[src/rtl/data_bus_ctrl.sv]
// Data-port bus controller: inserts RAM read wait states and decodes a small
// memory-mapped I/O window (LEDR, SW, KEY, cycle counter, HEX digits).
module data_bus_ctrl #(
    parameter int                   WORD_SIZE   = 16,
    parameter int                   ADDR_BITS   = 12,
    parameter int                   RAM_LATENCY = 1,
    parameter logic [WORD_SIZE-1:0] IO_BASE     = 16'hF000,
    parameter int                   NUM_HEX     = 6
) (
    input  logic                   Clock,
    input  logic                   Reset,
    input  logic                   ReadData,
    input  logic                   WriteData,
    input  logic [WORD_SIZE-1:0]   DataAddr,
    input  logic [WORD_SIZE-1:0]   DataOut,
    output logic [WORD_SIZE-1:0]   DataIn,
    output logic                   DataWaitreq,
    output logic [ADDR_BITS-1:0]   RamAddr,
    output logic [WORD_SIZE-1:0]   RamWrData,
    output logic                   RamWe,
    input  logic [WORD_SIZE-1:0]   RamQ,
    input  logic [9:0]             SW,
    input  logic [3:0]             KEY,
    output logic [9:0]             LEDR,
    output logic [7*NUM_HEX-1:0]   HEX
);

    typedef enum logic [1:0] {
        S_IDLE,
        S_WAIT,
        S_DONE
    } state_t;

    localparam logic [2:0] LAT_M1    = 3'(RAM_LATENCY - 1);
    localparam logic [4:0] OFF_LEDR  = 5'd0;
    localparam logic [4:0] OFF_SW    = 5'd1;
    localparam logic [4:0] OFF_KEY   = 5'd2;
    localparam logic [4:0] OFF_CYC   = 5'd3;
    localparam logic [4:0] DIG_FIRST = 5'd8;
    localparam logic [4:0] DIG_LAST  = 5'(8 + NUM_HEX - 1);
    localparam int         DIG_IW    = (NUM_HEX > 1) ? $clog2(NUM_HEX) : 1;

    state_t                 r_state;
    state_t                 w_next;
    logic [2:0]             r_cnt;
    logic [2:0]             w_cnt_next;
    logic                   w_wait;
    logic                   w_done;

    logic                   w_io;
    logic                   w_ram;
    logic [4:0]             w_off;
    logic                   w_io_we;
    logic                   w_ram_rd;
    logic                   w_io_rd;
    logic                   w_is_dig;
    logic [DIG_IW-1:0]      w_dig_idx;
    logic [WORD_SIZE-1:0]   w_io_rdata;

    logic [9:0]             r_ledr;
    logic [9:0]             r_sw_s1;
    logic [9:0]             r_sw_s2;
    logic [3:0]             r_key_s1;
    logic [3:0]             r_key_s2;
    logic [WORD_SIZE-1:0]   r_cycles;
    logic [4:0]             r_dig [NUM_HEX];

    // Region decode
    always_comb begin
        w_io      = (DataAddr >= IO_BASE);
        w_ram     = ~w_io;
        w_off     = DataAddr[4:0];
        w_io_we   = WriteData & w_io;
        w_ram_rd  = ReadData & ~WriteData & w_ram;
        w_io_rd   = ReadData & ~WriteData & w_io;
        w_is_dig  = (w_off >= DIG_FIRST) && (w_off <= DIG_LAST);
        w_dig_idx = DIG_IW'(w_off - DIG_FIRST);
    end

    assign RamAddr   = DataAddr[ADDR_BITS-1:0];
    assign RamWrData = DataOut;
    assign RamWe     = Reset & WriteData & w_ram;

    // RAM read sequencer
    always_ff @(posedge Clock) begin
        if (!Reset) begin
            r_state <= S_IDLE;
            r_cnt   <= '0;
        end else begin
            r_state <= w_next;
            r_cnt   <= w_cnt_next;
        end
    end

    always_comb begin
        w_next     = r_state;
        w_cnt_next = r_cnt;
        w_wait     = 1'b0;
        w_done     = 1'b0;
        case (r_state)
            S_IDLE: begin
                if (w_ram_rd) begin
                    w_wait     = 1'b1;
                    w_cnt_next = LAT_M1;
                    w_next     = (RAM_LATENCY == 1) ? S_DONE : S_WAIT;
                end
            end
            S_WAIT: begin
                w_wait     = 1'b1;
                w_cnt_next = r_cnt - 3'd1;
                if (r_cnt == 3'd1) begin
                    w_next = S_DONE;
                end
            end
            S_DONE: begin
                w_done = 1'b1;
                w_next = S_IDLE;
            end
            default: begin
                w_next = S_IDLE;
            end
        endcase
    end

    assign DataWaitreq = Reset & w_wait;

    // I/O read mux, zero-extended to the bus width
    always_comb begin
        w_io_rdata = '0;
        case (w_off)
            OFF_LEDR: w_io_rdata[9:0] = r_ledr;
            OFF_SW:   w_io_rdata[9:0] = r_sw_s2;
            OFF_KEY:  w_io_rdata[3:0] = r_key_s2;
            OFF_CYC:  w_io_rdata      = r_cycles;
            default: begin
                if (w_is_dig) begin
                    w_io_rdata[4:0] = r_dig[w_dig_idx];
                end
            end
        endcase
    end

    always_comb begin
        DataIn = '0;
        if (w_done) begin
            DataIn = RamQ;
        end else if ((r_state == S_IDLE) && w_io_rd) begin
            DataIn = w_io_rdata;
        end
    end

    // I/O registers; a counter write overrides that cycle's increment
    always_ff @(posedge Clock) begin
        if (!Reset) begin
            r_ledr   <= '0;
            r_sw_s1  <= '0;
            r_sw_s2  <= '0;
            r_key_s1 <= '0;
            r_key_s2 <= '0;
            r_cycles <= '0;
            for (int unsigned i = 0; i < NUM_HEX; i++) begin
                r_dig[i] <= 5'h10;
            end
        end else begin
            r_sw_s1  <= SW;
            r_sw_s2  <= r_sw_s1;
            r_key_s1 <= ~KEY;
            r_key_s2 <= r_key_s1;
            r_cycles <= r_cycles + WORD_SIZE'(1);
            if (w_io_we) begin
                case (w_off)
                    OFF_LEDR: r_ledr   <= DataOut[9:0];
                    OFF_CYC:  r_cycles <= '0;
                    default: begin
                        if (w_is_dig) begin
                            r_dig[w_dig_idx] <= DataOut[4:0];
                        end
                    end
                endcase
            end
        end
    end

    assign LEDR = r_ledr;

    function automatic logic [6:0] seg7(input logic [3:0] n);
        case (n)
            4'h0: seg7 = 7'h40;
            4'h1: seg7 = 7'h79;
            4'h2: seg7 = 7'h24;
            4'h3: seg7 = 7'h30;
            4'h4: seg7 = 7'h19;
            4'h5: seg7 = 7'h12;
            4'h6: seg7 = 7'h02;
            4'h7: seg7 = 7'h78;
            4'h8: seg7 = 7'h00;
            4'h9: seg7 = 7'h10;
            4'hA: seg7 = 7'h08;
            4'hB: seg7 = 7'h03;
            4'hC: seg7 = 7'h46;
            4'hD: seg7 = 7'h21;
            4'hE: seg7 = 7'h06;
            default: seg7 = 7'h0E;
        endcase
    endfunction

    always_comb begin
        HEX = '1;
        for (int unsigned i = 0; i < NUM_HEX; i++) begin
            HEX[7*i +: 7] = r_dig[i][4] ? 7'h7F : seg7(r_dig[i][3:0]);
        end
    end

endmodule

[config.mk]
export PLATFORM = ihp-sg13g2
export DESIGN_NAME = data_bus_ctrl
export DESIGN_NICKNAME = d
export VERILOG_FILES = /design/src/rtl/data_bus_ctrl.sv
export SDC_FILE = /design/constraint.sdc
export NUM_CORES = 1
export LEC_CHECK = 0
export BUFFER_PORTS_ARGS = -buffer_cell sg13g2_buf_2
export CAP_MARGIN = 5
export CELL_PAD_IN_SITES_DETAIL_PLACEMENT = 1
export CELL_PAD_IN_SITES_GLOBAL_PLACEMENT = 2
export CORE_AREA = 20 20 190 193
export CTS_CLUSTER_DIAMETER = 100
export DETAILED_ROUTE_END_ITERATION = 8
export DIE_AREA = 0 0 210 213
export PLACE_DENSITY = 0.83
export SLEW_MARGIN = 30
export SYNTH_ARGS = -nofsm -noshare
export SYNTH_HDL_FRONTEND = slang
export SYNTH_SLANG_ARGS = --single-unit
[constraint.sdc]
create_clock -name Clock -period 3.35 [get_ports Clock]
set_input_delay 0.1675 -clock Clock [delete_from_list [all_inputs] [get_ports Clock]]
set_output_delay 0.1675 -clock Clock [all_outputs]
set_load 0.005 [all_outputs]
==> results summary, run 1 <==
The total vias in the final route is 5126. The number of optimization iterations in the first detailed-route pass is 4. The area used by multi-input combinational logic came out at 5157 um2. The biggest cell delay along the critical path came out at 0.45 ns. At the end of routability-driven placement, the weighted congestion stood at 0.5764. The dominant register cell in the synthesized netlist is sg13g2_dfrbpq_1. The count of port buffers added during placement came out at 137.

The count of unique library cells instantiated by Yosys came out at 35. Of the post-synthesis cell area, the dominant cell type holds 0.4082. The post-detailed-routing wire length is 24940 um. Setup repair after global routing left no endpoint under its margin. Setup slack on the critical path of the routed design comes to 1.540 ns. The hold violation total from the final report is 0. The share of cells above drive strength 1 is 0.1805.

The post-synthesis to final-layout area growth came out at 22.50%. The die is 213 um tall. For this run, the top clock speed supported by timing is 552.4 MHz. The later-pin clock latency in the skew report is 0.29 ns. Summed over all instances, the cell type with the most area after synthesis is sg13g2_dfrbpq_1. The global-route usage over all layers is 0.07470. The worst hold path belongs to the class primary input to register.

Traced cell by cell, the critical path runs through buf_2 -> nand4_1 -> nor3_1 -> nand4_1 -> o21ai_1 -> buf_2. The worst-case vdd ir drop came out at 5.853 mV. The number of sinks on the clock net came out at 85. STA classifies the critical path endpoint as an output pin. After routing, the total negative slack on setup checks comes to 0 ns.

The initial antenna violation count was 0. The final period utilization is 0.5404. The count of H-tree levels built during CTS came out at 4. The worst setup path is launched from a primary input. The buffer levels on the longest clock path is 2. The worst slack at placement is 1.583 ns. The number of maximum-capacitance violations is 0. The number of diodes added for antenna fixing came out at 0.

The number of warnings printed during yosys synthesis came out at 2. The global-route wire length before repair is 38250 um. The total half-perimeter wirelength after legalization and detailed placement is 19970 um. The power density relative to cell area came out at 206.7 nW/um2. The final setup violation count came out at 0.

In this run the post-CTS setup repair buffer count came out at 0. The number of DRC markers after the initial detailed-route iteration came out at 211. The per-cell via count in the routed design came out at 5.747. After synthesis the cells add up to 10200 um2.

Sorting the synthesized cells by area gives the leading types as sg13g2_dfrbpq_1 (41%), sg13g2_mux2_1 (8.9%), sg13g2_and2_1 (6.0%). The leading cell type by number of instances after synthesis is sg13g2_dfrbpq_1. The area of the die came out at 44730 um2.

The net total in the final layout is 949. The share of the Yosys chip area taken by registers is 0.4082. The area taken by flip-flops and latches came out at 4164 um2. The checks that failed: fanout limit. The worst hold path begins at SW[1]. The largest net degree at the start of global routing came out at 17.

Counting tap cells, the placed design contains a total of 859 instances. TritonCTS built the clock tree. The routed wirelength normalized by instance count is 27.96 um. The floorplan row count is 45. In this run the standard cell core region covers 28820 um2. Tracing the worst setup path back leads to its startpoint at DataAddr[14].

The CTS buffer count came out at 17. The number of fill cells came out at 2084. The slew at the pin with the worst max-slew slack is 0.5013 ns. The number of global-route vias before repair was 5243.

The cell count after synthesis is 693. During I/O placement, the number of pins put on the boundary was 164. The cell type of the slowest stage on the worst timing path is sg13g2_nand4_1. The number of remaining DRC errors came out at 0. Counting instances in the post-synthesis netlist gives the leading cell types as sg13g2_dfrbpq_1 (85), sg13g2_buf_1 (82), sg13g2_and2_1 (67).

The run finished, with violations left. The number of synthesized register bits came out at 85. The cell sitting at the root of the clock tree is a sg13g2_buf_8.

The number of nets still failing antenna checks after routing came out at 0. The worst setup path is of the primary input to output pin kind. The max-fanout violation count came out at 1.

The clock-pin slew on the worst setup and hold paths came out at 0.03 ns. The required time reported for the critical path endpoint is 3.18 ns. The mean cell area of the mapped netlist is 14.72 um2. The design draws 2.584 mW. The maximum fanout along the worst path came out at 6. The worst clock skew came out at 0.002769 ns. The initial core utilization is 0.3540. The total congestion overflow is 0. The chip width is 210 um.

The number of standard cells in the layout, taps in and fillers out is 892. The number of max-slew violations in the final report is 0. For the finished layout, the period the worst path requires is 1.810 ns. At the worst endpoint, the arrival time is 1.64 ns. The count of inserted tapcells came out at 0. The analysis attributes to cell leakage a power of 994.7 nW. The tightest slew margin relative to the limit came out at 0.8001. The launch point of the worst reg-to-reg path is r_cycles[0].
==> layer usage <==
layer / up-vias / GRT usage / wire length, um
Metal1: 2676 / - / -
Metal4: 3 / 0.0004019 / 556
Metal2: 2344 / 0.2053 / 14390
Metal5: - / 0 / 24
Metal3: 103 / 0.1054 / 9972
==> path summary, 6_finish.rpt <==
| kind | cells after the start | to | slack, ns |
|---|---|---|---|
| max | 6 | DataIn[15] | 1.54 |
| min | 2 | r_sw_s1[1] | 0.03 |
| max reg2reg | 5 | r_cycles[15] | 2.07 |
| min reg2reg | 1 | r_key_s2[0] | 0.26 |
==> final cells by class <==
class	instances	area share
clock inverters	11	0.004791
tie cells	85	0.04936
clock buffers	17	0.05996
flip-flops and latches	85	0.3332
multi-input cells	487	0.4126
repair buffers	182	0.1292
inverters	25	0.01089
==> worst max-delay path, delay by kind of cell <==
kind,cells,cell delay [ns]
compound gates,1,0.20
buf+inv,2,0.18
simple gates,3,1.10
==> logic make-up (layout without fill, tap and decap cells) <==
family | after synthesis | in the layout | synth area share
compound gates | 128 | 128 | 0.1232
xor+xnor | 13 | 13 | 0.01850
buf+inv | 120 | 235 | 0.08572
flops | 85 | 85 | 0.4082
mux | 54 | 54 | 0.1039
other cells | 1 | 85 | 0.0007114
simple gates | 292 | 292 | 0.2598
==> cell usage in the layout (no fill, tap or decap), types with 39 or more instances in the layout <==
master	synthesis	final
sg13g2_and2_1	67	67
sg13g2_nor2_1	46	46
sg13g2_dfrbpq_1	85	85
sg13g2_mux2_1	50	50
sg13g2_o21ai_1	59	59
sg13g2_a21oi_1	39	39
sg13g2_buf_2	10	137
sg13g2_nand2_1	53	53
sg13g2_tiehi	1	85
sg13g2_buf_1	82	40
==> power by group <==
group	switching, mW	internal [mW]
clock network	0.350	0.724
logic	0.0686	0.0522
registers	0.00570	1.38
==> timing repair <==
item | in CTS | in global routing
hold buffers | 4 | 1
hold endpoints to repair | 4 | 1
setup endpoints to repair | 0 | 0
resized for setup | 0 | 0
==> sequential cells by signal (all words and copies together), names as in the netlist <==
| signal | flops |
|---|---|
| r_cycles | 16 |
| r_key_s1 | 4 |
| r_dig | 30 |
| r_sw_s2 | 10 |
| LEDR | 10 |
| r_key_s2 | 4 |
| r_state | 1 |
| r_sw_s1 | 10 |
==> stage by stage <==
| step | util | hold WS, ns | instance area (um2) |
|---|---|---|---|
| CTS | 0.4331 | 0.009799 | 12480 |
| global placement | 0.4027 | 0.2515 | 11610 |
| global route | 0.4336 | 0.008972 | 12500 |
| detailed placement | 0.4027 | 0.2523 | 11610 |
| floorplan | - | 0.2204 | 10810 |
| finish | 0.4336 | 0.03052 | 12500 |
Power figures use the tool's default switching activity.
==> run 2, diff against run 1 <==
--- a/config.mk
+++ b/config.mk
@@ -9,11 +9,11 @@
 export CAP_MARGIN = 5
 export CELL_PAD_IN_SITES_DETAIL_PLACEMENT = 1
 export CELL_PAD_IN_SITES_GLOBAL_PLACEMENT = 2
-export CORE_AREA = 20 20 190 193
+export CORE_AREA = 20 20 206 209
 export CTS_CLUSTER_DIAMETER = 100
 export DETAILED_ROUTE_END_ITERATION = 8
-export DIE_AREA = 0 0 210 213
-export PLACE_DENSITY = 0.83
+export DIE_AREA = 0 0 226 229
+export PLACE_DENSITY = 0.73
 export SLEW_MARGIN = 30
 export SYNTH_ARGS = -nofsm -noshare
 export SYNTH_HDL_FRONTEND = slang
==> constraint.sdc (replaced) <==
create_clock -name Clock -period 1.54 [get_ports Clock]
set_input_delay 0.077 -clock Clock [delete_from_list [all_inputs] [get_ports Clock]]
set_output_delay 0.077 -clock Clock [all_outputs]
set_load 0.005 [all_outputs]
==> run 2 against run 1 <==
Compared with the run above:
- the flow still finishes with violations (fanout limit)
- routed wire length up 0.73%
- critical path depth unchanged
- design area up 2.2%
- die area up 16%
- core utilization down 6.3 points
- non-clock buffer count up 22
- worst setup slack worse by 1.4 ns
- hold slack better by 0.018 ns
- final cell count up 2.5%
- first-iteration DRC count up 10%
- global-route usage down 0.96 points
- largest cell class unchanged
- highest routed layer is now Metal4
==> results summary, run 2 (same netlist as run 1, synthesis figures left out) <==
The required time reported for the critical path endpoint is 1.46 ns. STA classifies the critical path endpoint as an output pin. At the worst endpoint, the arrival time is 1.27 ns. The final period utilization is 0.8775. The register bank with the most flops is r_dig.

The chip width is 226 um. The number of flip-flops in the largest register came out at 30. The number of global-route vias before repair came out at 5433. The floorplan die height is 229 um. The floorplan row count came out at 49. The number of optimization iterations in the first detailed-route pass came out at 4. In the layout the commonest cells are sg13g2_buf_2 (139), sg13g2_dfrbpq_1 (85), sg13g2_tiehi (85), sg13g2_and2_1 (67), sg13g2_o21ai_1 (59). The leakage power total came out at 1341 nW. The cell at the root of the clock tree is sg13g2_buf_8. Counting the buffers created by CTS gives 17. The number of buffer and inverter instances along the worst setup path came out at 3.

On the critical path, the stage with the largest delay is an instance of sg13g2_dfrbpq_1. In this run the deepest clock path goes through 2 buffers. The maximum fanout along the worst path is 8. The clock period could shrink to 1.351 ns. The total congestion overflow is 0.

The max-fanout violation count is 1. The final reports fail on fanout limit. The number of fill cells came out at 2487. The register-to-register setup slack came out at 0.36 ns. The number of nets still failing antenna checks after routing came out at 0. The largest net degree at the start of global routing came out at 17. The worst-case vdd ir drop came out at 7.198 mV.

The post-detailed-routing wire length is 25130 um. The later-pin clock latency in the skew report came out at 0.30 ns. The number of sinks on the clock net is 85. The run finished, with violations left.

At the pin with the least slew margin, the transition time is 0.3592 ns. The min-delay analysis places its worst path in the category primary input to register. Grouping stages by cell kind, the critical path spends the most delay in buffers and inverters.

The count of inserted tapcells is 0. The share of cells above drive strength 1 is 0.1816. The net count of the finished layout is 971.

The total half-perimeter wirelength after legalization and detailed placement is 20270 um. Walking the worst path, the cells encountered are buf_1 -> buf_2 -> nand2_1 -> o21ai_1 -> a21o_1 -> buf_2. At the end of routability-driven placement, the weighted congestion stood at 0.5138. The number of diodes added for antenna fixing is 0. The initial antenna violation count came out at 0. The number of max-slew violations in the final report came to 0. Headroom to the max-slew limit came out at 0.8567. The initial utilization of the core area, before any placement, comes to 0.2965. The routed wirelength normalized by instance count is 27.49 um. Setup repair after global routing left no endpoint under its margin. At the end of the flow the core is filled with cells to 0.3711. In the final layout, the registers with the most flip-flops are r_dig (30), r_cycles (16). The worst clock skew is 0.001421 ns. The area of the die came out at 51750 um2. The category of the most critical setup path is register to output pin.

The clock-pin slew on the worst setup and hold paths is 0.03 ns. The total vias in the final route came out at 4960. TritonCTS built the clock tree. Based on the critical path, the design can be clocked at up to 740.0 MHz. The global-route usage over all layers is 0.06509.

Leaving out fill and tap cells, the most frequent cell in the layout is sg13g2_buf_2. Using the TritonRoute via totals, the vias-per-cell ratio works out to 5.427. The tool flagged a number of max-cap violations equal to 0. The count of H-tree levels built during CTS came out at 4.

The number of setup buffers added after CTS is 0. After the first detailed-routing iteration, the DRC count stood at 232. The top-level port count is 164.

The count of port buffers added during placement came out at 137. The power density relative to cell area came out at 439.0 nW/um2. The aggregate negative setup slack came out at 0 ns.

The biggest cell delay along the critical path came out at 0.28 ns. STA classifies the critical path startpoint as a register. The critical path's most frequent cell is sg13g2_buf_2. The hold violation total from the final report is 0. The post-synthesis to final-layout area growth is 25.15%. The number of remaining DRC errors is 0. The global-route wire length before repair is 38120 um.

The placeable core region is 34410 um2. The final setup violation count is 0.
==> run 2: cell types whose count changed in the layout (fill, tap and decap cells not counted) <==
cell,change
sg13g2_nor3_1,-1
sg13g2_buf_4,+1
sg13g2_buf_2,+2
sg13g2_buf_1,+10
sg13g2_dlygate4sd3_1,+9
sg13g2_nor4_1,-1
sg13g2_nor4_2,+1
sg13g2_nor3_2,+1
==> run 2: final timing paths <==
check	start	endpoint	cells past startpoint
max reg2reg	r_cycles[5]	r_cycles[15]	4
max	r_state[1]	DataIn[4]	6
min reg2reg	r_sw_s1[1]	r_sw_s2[1]	1
min	DataOut[9]	LEDR[9]	3
==> run 2: area by class of cell <==
| cell class | instances | area, um2 | share of cell area |
|---|---|---|---|
| clock buffers | 17 | 749.3 | 0.05869 |
| clock inverters | 11 | 59.88 | 0.004690 |
| inverters | 25 | 136.1 | 0.01066 |
| multi-input cells | 487 | 5175 | 0.4053 |
| flip-flops and latches | 85 | 4164 | 0.3261 |
| tie cells | 85 | 616.9 | 0.04832 |
| repair buffers | 204 | 1867 | 0.1462 |
==> run 2: stage by stage <==
| stage | instances | setup WS (ns) | hold slack (ns) | area (um2) | total power [mW] |
|---|---|---|---|---|---|
| final | 914 | 0.1886 | 0.04899 | 12770 | 5.605 |
| after global routing | 914 | 0.04942 | 0.03273 | 12770 | 5.789 |
| after global placement | 872 | 0.1600 | 0.1540 | 11710 | 3.306 |
| after floorplan | 777 | 0.4738 | 0.1299 | 10810 | 3.196 |
| after CTS | 914 | 0.05820 | 0.01581 | 12750 | 5.651 |
| after detailed placement | 872 | 0.1689 | 0.1540 | 11710 | 3.307 |
==> run 2: layer usage <==
metal	vias up	global-route usage	routed length, um
Metal5	-	0	0
Metal4	0	0.0001722	168
Metal3	44	0.09957	10410
Metal2	2182	0.1689	14550
Metal1	2734	-	-
==> run 2: power breakdown <==
group / switching (mW) / total [mW] / internal [mW]
clock network: 0.728 / 2.30 / 1.58
logic: 0.151 / 0.280 / 0.129
registers: 0.0132 / 3.02 / 3.01
==> run 2: worst register-to-register path: stages (launching register included) <==
cell and delay [ns]:
sg13g2_dfrbpq_1 0.25, sg13g2_nand3_1 0.30, sg13g2_nor2_1 0.25, sg13g2_nand4_1 0.16
sg13g2_a21oi_1 0.10
==> run 2: repair_timing <==
item,in CTS,in global routing
setup endpoints to repair,0,5
hold buffers,14,0
gates resized for setup,0,3
hold endpoints to repair,14,0
